`src/rtl/edge_debounce_counter.sv`:
```
// edge_debounce_counter
//   Synchronises a raw level from an upstream flop, debounces it with a
//   four-state FSM, emits one-cycle rise/fall strobes on committed edges and
//   counts committed rising edges with a sticky overflow flag.
//
//   Build option EDGE_COUNT_SATURATE_EN:
//     defined   -> count holds at its maximum when a rise would overflow it
//     undefined -> count wraps to zero when a rise overflows it
//   The overflow flag sets identically in both builds.
module edge_debounce_counter #(
  parameter int SYNC_STAGES     = 2,  // synchroniser depth, >= 2
  parameter int DEBOUNCE_CYCLES = 4,  // agreeing samples to commit a level, >= 2
  parameter int COUNT_WIDTH     = 8   // width of the rise-event counter
) (
  input  logic                   clk,
  input  logic                   reset,      // asynchronous, active-low
  input  logic                   d_in,
  input  logic                   clr_count,
  output logic                   level,
  output logic                   rise,
  output logic                   fall,
  output logic [COUNT_WIDTH-1:0] count,
  output logic                   overflow
);

  localparam int CNT_W = $clog2(DEBOUNCE_CYCLES);
  localparam logic [CNT_W-1:0]       CNT_ONE   = CNT_W'(1);
  localparam logic [CNT_W-1:0]       CNT_LAST  = CNT_W'(DEBOUNCE_CYCLES - 1);
  localparam logic [COUNT_WIDTH-1:0] COUNT_MAX = {COUNT_WIDTH{1'b1}};

  typedef enum logic [1:0] {
    STABLE_LO = 2'd0,
    PEND_HI   = 2'd1,
    STABLE_HI = 2'd2,
    PEND_LO   = 2'd3
  } state_e;

  logic [SYNC_STAGES-1:0] sync_q, sync_d;
  logic                   sync_out;

  state_e                 state_q, state_d;
  logic [CNT_W-1:0]       cnt_q, cnt_d;
  logic                   level_q, level_d;
  logic                   rise_q, rise_d;
  logic                   fall_q, fall_d;
  logic [COUNT_WIDTH-1:0] count_q, count_d;
  logic                   overflow_q, overflow_d;

  logic [COUNT_WIDTH-1:0] count_base;
  logic                   overflow_base;

  // Shift the raw input through the synchroniser chain.
  always_comb begin
    sync_d = {sync_q[SYNC_STAGES-2:0], d_in};
  end

  assign sync_out = sync_q[SYNC_STAGES-1];

  // Debounce FSM next state: a level commits only after DEBOUNCE_CYCLES
  // consecutive agreeing samples; any disagreement drops back silently.
  always_comb begin
    // NOTE: every variable gets a default before the case so no path leaves
    // it unassigned; otherwise synthesis infers a latch.
    state_d = state_q;
    cnt_d   = cnt_q;
    level_d = level_q;
    rise_d  = 1'b0;
    fall_d  = 1'b0;
    unique case (state_q)
      STABLE_LO: begin
        if (sync_out) begin
          state_d = PEND_HI;
          cnt_d   = CNT_ONE;
        end
      end
      PEND_HI: begin
        if (!sync_out) begin
          state_d = STABLE_LO;
          cnt_d   = '0;
        end else if (cnt_q == CNT_LAST) begin
          state_d = STABLE_HI;
          cnt_d   = '0;
          level_d = 1'b1;
          rise_d  = 1'b1;
        end else begin
          cnt_d = cnt_q + CNT_ONE;
        end
      end
      STABLE_HI: begin
        if (!sync_out) begin
          state_d = PEND_LO;
          cnt_d   = CNT_ONE;
        end
      end
      PEND_LO: begin
        if (sync_out) begin
          state_d = STABLE_HI;
          cnt_d   = '0;
        end else if (cnt_q == CNT_LAST) begin
          state_d = STABLE_LO;
          cnt_d   = '0;
          level_d = 1'b0;
          fall_d  = 1'b1;
        end else begin
          cnt_d = cnt_q + CNT_ONE;
        end
      end
      default: begin
        state_d = STABLE_LO;
        cnt_d   = '0;
      end
    endcase
  end

  // Rise counter: a clear applies first, so a coincident rise lands on zero.
  always_comb begin
    count_base    = clr_count ? '0   : count_q;
    overflow_base = clr_count ? 1'b0 : overflow_q;
    count_d       = count_base;
    overflow_d    = overflow_base;
    if (rise_d) begin
      if (count_base == COUNT_MAX) begin
        overflow_d = 1'b1;
`ifdef EDGE_COUNT_SATURATE_EN
        count_d    = COUNT_MAX;
`else
        count_d    = '0;
`endif
      end else begin
        count_d = count_base + 1'b1;
      end
    end
  end

  // All state registers; reset clears everything immediately, mid-debounce too.
  always_ff @(posedge clk or negedge reset) begin
    if (!reset) begin
      sync_q     <= '0;
      state_q    <= STABLE_LO;
      cnt_q      <= '0;
      level_q    <= 1'b0;
      rise_q     <= 1'b0;
      fall_q     <= 1'b0;
      count_q    <= '0;
      overflow_q <= 1'b0;
    end else begin
      // NOTE: non-blocking assignments so every flop samples pre-edge values;
      // blocking here would let the synchroniser collapse into one stage.
      sync_q     <= sync_d;
      state_q    <= state_d;
      cnt_q      <= cnt_d;
      level_q    <= level_d;
      rise_q     <= rise_d;
      fall_q     <= fall_d;
      count_q    <= count_d;
      overflow_q <= overflow_d;
    end
  end

  assign level    = level_q;
  assign rise     = rise_q;
  assign fall     = fall_q;
  assign count    = count_q;
  assign overflow = overflow_q;

endmodule

```
`config.mk`:
```
export PLATFORM = ihp-sg13g2
export DESIGN_NAME = edge_debounce_counter
export DESIGN_NICKNAME = d
export VERILOG_FILES = /design/src/rtl/edge_debounce_counter.sv
export SDC_FILE = /design/constraint.sdc
export NUM_CORES = 1
export LEC_CHECK = 0
export ABC_AREA = 1
export BUFFER_PORTS_ARGS = -buffer_cell sg13g2_buf_4
export CAP_MARGIN = 20
export CORE_AREA = 20 20 83 86
export CTS_CLUSTER_DIAMETER = 50
export DETAILED_ROUTE_END_ITERATION = 16
export DIE_AREA = 0 0 103 106
export SLEW_MARGIN = 20
export SYNTH_ARGS = -nofsm -noshare
export SYNTH_HDL_FRONTEND = slang
export SYNTH_SLANG_ARGS = --single-unit
```
`constraint.sdc`:
```
create_clock -name clk -period 1.6 [get_ports clk]
set_input_delay 0 -clock clk [delete_from_list [all_inputs] [get_ports clk]]
set_output_delay 0 -clock clk [all_outputs]
set_load 0.005 [all_outputs]
```
==> flow_metrics.env, run 1 <==
export IMPL_crit_fanout=6
export IMPL_die_width_um=103
export IMPL_die_area_mm2=0.01092
export IMPL_clkTransAtPathRegs_ns=0.06
export IMPL_status="finished clean"
export IMPL_die_h_um=106
export IMPL_dp_cells=88
export IMPL_wirelength_metal2_mm=1.238
export IMPL_area_growth_pct=24.63
export IMPL_drt_wl_total_mm=2.039
export IMPL_synth_cells=70
export IMPL_final_layout_size_suffix_gt1_frac=0.2371
export IMPL_cts_sinks=18
export IMPL_design_area_mm2=0.001662
export IMPL_grt_pass1_wl_mm=3.297
export IMPL_cp_arrival_ns=1.37
export IMPL_syn_area_mm2=0.001334
export IMPL_synth_seq_area_share=0.6612
export IMPL_synth_net_count=74
export IMPL_hold_start="clr_count"
export IMPL_setup_viol=0
export IMPL_rsz0062_at_grt="no"
export IMPL_cp_cell_sequence="nand3_1, nor3_2, nand4_1, nor3_2, nand3_1, nand2_1"
export IMPL_final_max_slew_viol_count=0
export IMPL_clkLatencyLatePin_ns=0.19
export IMPL_reg2reg_from="state_q[0]"
export IMPL_nNetsFinal=101
export IMPL_crit_start="state_q[0]"
export IMPL_final_common_cell="dfrbpq_1"
export IMPL_final_setup_worst_slack_ns=0.3021
export IMPL_synth_warnings=1
export IMPL_max_slew_margin=0.9085
export IMPL_drt_wirelength_per_cell_um=21.02
export IMPL_initial_core_util=0.3534
export IMPL_grt_usage=0.03005
export IMPL_hold_buffers=2
export IMPL_wl_metal3_um=779
export IMPL_required_ns=1.68
export IMPL_drt_pass1_iter_count=4
export IMPL_period_share=0.8112
export IMPL_cts_buffers=5
export IMPL_nFillCells=231
export IMPL_fmaxAchievable_ghz=0.7705
export IMPL_cts_resized=0
export IMPL_grt_ovfl_total=0
export IMPL_critical_path_class="register to register"
export IMPL_period_minus_slack_ns=1.298
export IMPL_fin_setup_tns_ns=0
export IMPL_num_tap_cells=0
export IMPL_hold_viol=0
export IMPL_grt_start_max_net_pins=9
export IMPL_leakage_uw=0.1406
export IMPL_diodes=0
export IMPL_drv_fanout=0
export IMPL_synth_seq_cells=18
export IMPL_cts_max_path_buffers=2
export IMPL_core_mm2=0.003774
export IMPL_utilization=0.4404
export IMPL_worstSetupEndpointType="register"
export IMPL_multiInputGateArea_um2=422.8
export IMPL_critPathLaunchType="register"
export IMPL_ctsHtreeMaxLevel=2
export IMPL_tightestPinTransition_ns=0.2294
export IMPL_viasPerCell=5.546
export IMPL_vias=538
export IMPL_finClkSkew_ns=0.003320
export IMPL_clock_tree_root_cell="buf_2"
export IMPL_hold_class="primary input to register"
export IMPL_synth_avg_cell_area_um2=19.05
export IMPL_synth_compound_area_frac=0.04082
export IMPL_cp_slowest_cell="dfrbpq_1"
export IMPL_top_layer="Metal4"
export IMPL_critical_path_max_stage_delay_ns=0.22
export IMPL_wl_metal4_um=22
export IMPL_seq_area_um2=881.8
export IMPL_ant_nets=0
export IMPL_synthMuxAreaShare=0
export IMPL_drc_errors=0
export IMPL_post_cts_setup_buffers=0
export IMPL_layout_cells_non_filler=97
export IMPL_first_global_vias=526
export IMPL_drtIter0Drc=37
export IMPL_mostFrequentLayoutCells="dfrbpq_1 (18), buf_4 (15), nand2_1 (14)"
export IMPL_gp_congestion=0.4623
export IMPL_synth_simple_area_share=0.2327
export IMPL_numPortBuffers=15
export IMPL_hpwl_mm=1.543
export IMPL_synth_distinct_cells=15
export IMPL_antenna_found_initial=0
export IMPL_cts_tree="built"
export IMPL_maxCapViolations=0
export IMPL_fp_row_count=16
export IMPL_num_io_pins=16
export IMPL_ir_drop_mv=2.694
export IMPL_synth_xor_area_frac=0.04354
export IMPL_post_dp_cell_area_mm2=0.001573
export IMPL_power_density_mw_per_mm2=608.3
export IMPL_pre_cts_ws_ns=0.3277
export IMPL_synth_comb_area_leader="simple AND/OR/NAND/NOR gates"
==> critical path: cells and delay by family, from the launching register on <==
family | cells | cell delay (ns)
flip-flops | 1 | 0.22
AND/OR/NAND/NOR | 6 | 0.95
==> final cells by class <==
| type | instances | area share |
|---|---|---|
| Clock buffer | 5 | 0.02729 |
| Inverter | 5 | 0.01747 |
| Clock inverter | 2 | 0.006550 |
| Multi-Input combinational cell | 47 | 0.2544 |
| Timing Repair Buffer | 20 | 0.1638 |
| Sequential cell | 18 | 0.5306 |
==> flip-flops by register name, indices dropped and copies added, names as in the netlist <==
name,cells
state_q,2
fall,1
rise,1
level,1
count,8
cnt_q,2
sync_q,2
overflow,1
==> cells in the mapped netlist <==
| cell type | number | area share |
|---|---|---|
| xnor2_1 | 3 | 0.033 |
| nand2b_1 | 2 | 0.014 |
| xor2_1 | 1 | 0.011 |
| nor3_1 | 2 | 0.014 |
| inv_1 | 4 | 0.016 |
| inv_2 | 1 | 0.0054 |
| nor3_2 | 2 | 0.024 |
| nor2_1 | 9 | 0.049 |
| nand2_1 | 14 | 0.076 |
| a21oi_1 | 4 | 0.027 |
| dfrbpq_1 | 18 | 0.66 |
| o21ai_1 | 2 | 0.014 |
| nor2b_1 | 3 | 0.020 |
| nand3_1 | 4 | 0.027 |
| nand4_1 | 1 | 0.0082 |
==> logic make-up after synthesis <==
family          Yosys count
compound gates            6
xor+xnor                  4
buf+inv                   5
flops                    18
simple gates             37
==> power by group <==
group          switching, uW  internal [uW]
Combinational           57.7           63.6
Clock                   96.3           65.7
Sequential              28.7            699
==> routing by layer <==
layer | vias to the layer above | track usage
Metal5 | - | 0
Metal4 | 0 | 0
Metal3 | 6 | 0.03917
Metal2 | 239 | 0.08874
Metal1 | 293 | -
==> through the flow <==
stage	total power, uW	hold WS [ns]
floorplan	802.2	0.03223
global placement	851.8	0.09240
detailed placement	856.4	0.09284
CTS	1019	0.06567
global route	1056	0.07403
finish	1011	0.07352
==> path summary, 6_finish.rpt <==
check                                 end  slack, ns  cells past startpoint
max in group asynchronous        count[5]       0.94                      3
worst min-delay path             count[0]       0.07                      4
worst max-delay path             count[7]       0.30                      6
min in group asynchronous           level       0.37                      2
worst max register to register   count[7]       0.30                      6
worst min register to register  sync_q[1]       0.20                      0
Power figures use the tool's default switching activity.
==> inputs of run 2 (changes only) <==
==> constraint.sdc (replaced) <==
create_clock -name clk -period 1.07 [get_ports clk]
set_input_delay 0 -clock clk [delete_from_list [all_inputs] [get_ports clk]]
set_output_delay 0 -clock clk [all_outputs]
set_load 0.005 [all_outputs]
==> flow_metrics.env, run 2 (synthesis gave the netlist of run 1 again) <==
export IMPL_status="finished clean"
export IMPL_critical_path_class="register to register"
export IMPL_clock_tree_root_cell="buf_2"
export IMPL_nFillCells=238
export IMPL_largest_register_ffs=8
export IMPL_r2r_cells=7
export IMPL_p_int_uw=1287
export IMPL_critPathLaunchType="register"
export IMPL_fp_row_count=16
export IMPL_numPortBuffers=15
export IMPL_drtIter0Drc=14
export IMPL_worstSetupEndpointType="register"
export IMPL_pre_cts_ws_ns=-0.06822
export IMPL_maxCapViolations=0
export IMPL_area_growth_pct=32.25
export IMPL_p_sw_frac=0.1851
export IMPL_ant_nets=0
export IMPL_final_layout_size_suffix_gt1_frac=0.2661
export IMPL_required_ns=1.14
export IMPL_power_total_uw=1579
export IMPL_power_frac_clock=0.162
export IMPL_hold_viol=0
export IMPL_power_density_mw_per_mm2=895.4
export IMPL_num_io_pins=16
export IMPL_cp_endpoint="count[7]"
export IMPL_grt_pass1_wl_mm=3.463
export IMPL_cts_sinks=18
export IMPL_tightestPinTransition_ns=0.2184
export IMPL_vias=550
export IMPL_period_minus_slack_ns=1.030
export IMPL_reg2reg_slack_ns=0.04
export IMPL_cts_max_path_buffers=2
export IMPL_rsz0062_at_grt="yes"
export IMPL_multiInputGateArea_um2=430.0
export IMPL_drt_wirelength_per_cell_um=19.42
export IMPL_initial_core_util=0.3534
export IMPL_gp_congestion=0.4810
export IMPL_grt_usage=0.03034
export IMPL_seq_area_um2=885.4
export IMPL_mostFrequentLayoutCells="dfrbpq_1 (16), buf_4 (15), buf_1 (14)"
export IMPL_reg2reg_from="cnt_q[1]"
export IMPL_post_dp_cell_area_mm2=0.001620
export IMPL_max_slew_margin=0.9129
export IMPL_drt_pass1_iter_count=4
export IMPL_p_sw_uw=292.3
export IMPL_antenna_found_initial=0
export IMPL_final_setup_worst_slack_ns=0.03987
export IMPL_ir_drop_mv=6.649
export IMPL_cts_buffers=5
export IMPL_fmaxAchievable_ghz=0.9708
export IMPL_hpwl_mm=1.647
export IMPL_die_h_um=106
export IMPL_hold_class="primary input to register"
export IMPL_finClkSkew_ns=0.002880
export IMPL_grt_start_max_net_pins=9
export IMPL_rr_endpoint="count[7]"
export IMPL_crit_start="cnt_q[1]"
export IMPL_sequentialPowerShare=0.686
export IMPL_setup_viol=0
export IMPL_ctsHtreeMaxLevel=2
export IMPL_clkLatencyLatePin_ns=0.18
export IMPL_die_area_mm2=0.01092
export IMPL_leakage_uw=0.1328
export IMPL_viasPerCell=5.046
export IMPL_final_common_cell="dfrbpq_1"
export IMPL_cp_arrival_ns=1.10
export IMPL_nNetsFinal=112
export IMPL_drc_errors=0
export IMPL_diodes=0
export IMPL_core_mm2=0.003774
export IMPL_grt_ovfl_total=0
export IMPL_p_comb_frac=0.151
export IMPL_utilization=0.4673
export IMPL_first_global_vias=611
export IMPL_crit_fanout=5
export IMPL_final_max_slew_viol_count=0
export IMPL_period_share=0.9627
export IMPL_die_width_um=103
export IMPL_drv_fanout=0
export IMPL_num_tap_cells=0
export IMPL_design_area_mm2=0.001764
export IMPL_cts_tree="built"
export IMPL_clkTransAtPathRegs_ns=0.06
export IMPL_drt_wl_total_mm=2.117
-- run 2: final cells by class --
type	instances	share of cell area
clock buffer	6	0.02984
clock inverter	2	0.006173
inverter	5	0.01749
multi-input combinational	47	0.2438
sequential	18	0.5021
timing repair buffer	31	0.2006
-- run 2: stage by stage --
stage | std cells | hold slack (ns) | setup TNS, ns
detailed placement | 94 | 0.09206 | -0.1530
floorplan | 70 | 0.03223 | -0.03436
CTS | 107 | 0.03785 | -0.005333
global route | 109 | 0.05359 | -0.1720
finish | 109 | 0.04810 | 0
global placement | 94 | 0.09177 | 0
-- run 2: power groups by stage --
stage / logic, uW / registers [uW] / clock network (uW)
6_report: 239 / 1080 / 257
3_3_place_gp: 209 / 1100 / 0
4_1_cts: 236 / 1080 / 266
5_1_grt: 273 / 1090 / 292
2_1_floorplan: 105 / 1100 / 0
3_5_place_dp: 219 / 1100 / 0
-- run 2: worst min-delay path by stage --
stage | from | endpoint | depth (start not counted)
2_1_floorplan | d_in | sync_q[0] | 0
3_3_place_gp | d_in | sync_q[0] | 1
3_5_place_dp | d_in | sync_q[0] | 1
4_1_cts | clr_count | count[0] | 4
5_1_grt | clr_count | count[0] | 4
6_report | clr_count | count[0] | 4
-- run 2: repair_timing --
action | CTS | global route
gates resized for setup | 2 | 1
setup endpoints to repair | 3 | 4
pin swaps | 3 | 5
hold buffers | 2 | 0
setup buffers | 3 | 2
hold endpoints to repair | 3 | 0
-- run 2: critical path: stages (launching register included) --
cell	delay, ns
dfrbpq_1	0.20
nand3_1	0.11
nor3_2	0.10
nand4_1	0.10
buf_2	0.11
nor3_2	0.14
nand3_1	0.11
nand2_1	0.04
-- run 2: per-layer routing --
layer   vias to the layer above  GRT usage  routed length [um]
Metal5                        -          0                   0
Metal4                        0          0                  28
Metal3                        5    0.05267                 929
Metal2                      230    0.07126                1159
Metal1                      315          -                   -
==> inputs of run 3 (changes only) <==
--- a/config.mk
+++ b/config.mk
@@ -5,7 +5,6 @@
 export SDC_FILE = /design/constraint.sdc
 export NUM_CORES = 1
 export LEC_CHECK = 0
-export ABC_AREA = 1
 export BUFFER_PORTS_ARGS = -buffer_cell sg13g2_buf_4
 export CAP_MARGIN = 20
 export CORE_AREA = 20 20 83 86
==> flow_metrics.env, run 3 <==
export IMPL_synth_seq_area_share=0.6247
export IMPL_crit_fanout=6
export IMPL_synth_area_leaders="dfrbpq_1 (62%), xnor2_1 (8.2%), nor2_1 (5.7%), nor4_2 (3.1%), nand3_1 (2.6%)"
export IMPL_finClkSkew_ns=0.002601
export IMPL_crit_start="cnt_q[0]"
export IMPL_num_io_pins=16
export IMPL_design_area_mm2=0.001816
export IMPL_grt_pass1_wl_mm=3.780
export IMPL_ir_drop_mv=3.091
export IMPL_netlist_area_leader_share=0.6247
export IMPL_diodes=0
export IMPL_cts_max_path_buffers=2
export IMPL_period_share=0.9288
export IMPL_mostFrequentLayoutCells="dfrbpq_1 (18), buf_4 (16), nor2_1 (11)"
export IMPL_drt_wirelength_per_cell_um=22.04
export IMPL_period_minus_slack_ns=0.9939
export IMPL_area_growth_pct=28.66
export IMPL_final_layout_size_suffix_gt1_frac=0.2549
export IMPL_drt_wl_total_mm=2.248
export IMPL_synth_distinct_cells=17
export IMPL_worstSetupEndpointType="register"
export IMPL_reg2reg_slack_ns=0.08
export IMPL_hold_depth=3
export IMPL_synth_common_cells="dfrbpq_1 (18), nor2_1 (11), xnor2_1 (8), nand3_1 (4)"
export IMPL_die_width_um=103
export IMPL_cp_endpoint="count[5]"
export IMPL_cts_buffers=5
export IMPL_yosysMostFrequentCell="dfrbpq_1"
export IMPL_setup_viol=0
export IMPL_drv_fanout=0
export IMPL_cp_cell_sequence="nand3_1, buf_4, nor4_2, xnor2_1, nor2_1"
export IMPL_required_ns=1.14
export IMPL_core_mm2=0.003774
export IMPL_critical_path_max_stage_delay_ns=0.23
export IMPL_grt_ovfl_total=0
export IMPL_layout_cells_non_filler=102
export IMPL_synth_warnings=1
export IMPL_critPathLaunchType="register"
export IMPL_rr_endpoint="count[5]"
export IMPL_cts_tree="built"
export IMPL_synth_net_count=73
export IMPL_viasPerCell=5.294
export IMPL_post_dp_cell_area_mm2=0.001680
export IMPL_synth_cells=69
export IMPL_num_tap_cells=0
export IMPL_grt_start_max_net_pins=9
export IMPL_clkLatencyLatePin_ns=0.18
export IMPL_fin_setup_tns_ns=0
export IMPL_final_max_slew_viol_count=0
export IMPL_fmaxAchievable_ghz=1.006
export IMPL_drt_pass1_iter_count=4
export IMPL_gp_congestion=0.4917
export IMPL_fp_row_count=16
export IMPL_hold_start="clr_count"
export IMPL_hold_viol=0
export IMPL_maxCapViolations=0
export IMPL_initial_core_util=0.3740
export IMPL_hpwl_mm=1.697
export IMPL_vias=540
export IMPL_synth_avg_cell_area_um2=20.46
export IMPL_synth_seq_cells=18
export IMPL_cp_slowest_cell="dfrbpq_1"
export IMPL_largest_register_ffs=8
export IMPL_ctsHtreeMaxLevel=2
export IMPL_critical_path_class="register to register"
export IMPL_dp_cells=92
export IMPL_max_slew_margin=0.9098
export IMPL_r2r_cells=5
export IMPL_drtIter0Drc=17
export IMPL_first_global_vias=606
export IMPL_nNetsFinal=106
export IMPL_die_h_um=106
export IMPL_clkTransAtPathRegs_ns=0.05
export IMPL_hold_class="primary input to register"
export IMPL_reg2reg_from="cnt_q[0]"
export IMPL_final_common_cell="dfrbpq_1"
export IMPL_cts_sinks=18
export IMPL_yosysTopAreaCell="dfrbpq_1"
export IMPL_numPortBuffers=15
export IMPL_synthFlopType="dfrbpq_1"
export IMPL_power_density_mw_per_mm2=826.1
export IMPL_leakage_uw=0.1314
export IMPL_antenna_found_initial=0
export IMPL_tightestPinTransition_ns=0.2261
export IMPL_grt_usage=0.03391
export IMPL_cp_arrival_ns=1.06
export IMPL_ant_nets=0
export IMPL_clock_tree_root_cell="buf_2"
export IMPL_power_total_uw=1500
export IMPL_die_area_mm2=0.01092
export IMPL_status="finished clean"
export IMPL_syn_area_mm2=0.001412
export IMPL_drc_errors=0
-- run 3: worst min path at each step --
stage	end
2_1_floorplan	sync_q[0]
3_3_place_gp	sync_q[0]
3_5_place_dp	sync_q[0]
4_1_cts	count[0]
5_1_grt	count[0]
6_report	count[0]
-- run 3: metrics by stage --
step / hold slack (ns) / setup slack [ns] / util
after floorplan: 0.03223 / 0.1803 / -
after global placement: 0.09215 / 0.09767 / 0.4452
after detailed placement: 0.09248 / 0.03636 / 0.4452
after CTS: 0.02854 / 0.01673 / 0.4688
after global routing: 0.02797 / -0.005821 / 0.4813
final: 0.03842 / 0.07615 / 0.4813
-- run 3: cell type report --
type	instances	area [um^2]
Inverter	3	16.33
Clock inverter	2	10.89
Timing Repair Buffer	27	330.2
Clock buffer	5	45.36
Fill cell	221	1958
Multi-Input combinational cell	47	531.6
Sequential cell	18	881.8
-- run 3: timing repair --
action                     in CTS  in global routing
gates resized for setup         0                  5
hold endpoints to repair        3                  0
setup buffers                   0                  1
setup endpoints to repair       0                  6
hold buffers                    2                  0
-- run 3: kinds of logic (layout without fill, tap and decap cells) --
family	count (synthesis)	in the layout	share of synthesized area
xor gates and xnor gates	10	10	0.1028
DFF	18	18	0.6247
AOI/OAI and AO/OA	6	6	0.03856
buffers and inverters	4	37	0.02185
muxes	1	1	0.01285
and+or+nand+nor	30	30	0.1992
-- run 3: worst max-delay path: cells and delay by family, from the launching register on --
family	cells	cell delay, ns
AND/OR/NAND/NOR	3	0.39
flip-flops	1	0.23
buffers and inverters	1	0.13
XOR/XNOR	1	0.13
-- run 3: per-layer routing --
layer / vias up / global-route usage / share of wire / wire length (um)
Metal5: - / 0 / 0 / 0
Metal4: 0 / 0 / 0.0089 / 20
Metal2: 227 / 0.09103 / 0.59 / 1322
Metal3: 2 / 0.05069 / 0.40 / 906
Metal1: 311 / - / - / -
-- run 3: power by group --
group / internal, uW / total [uW] / switching, uW
sequential: 1010 / 1060 / 43.1
combinational: 109 / 207 / 97.9
clock: 98.2 / 237 / 138
total: 1220 / 1500 / 279
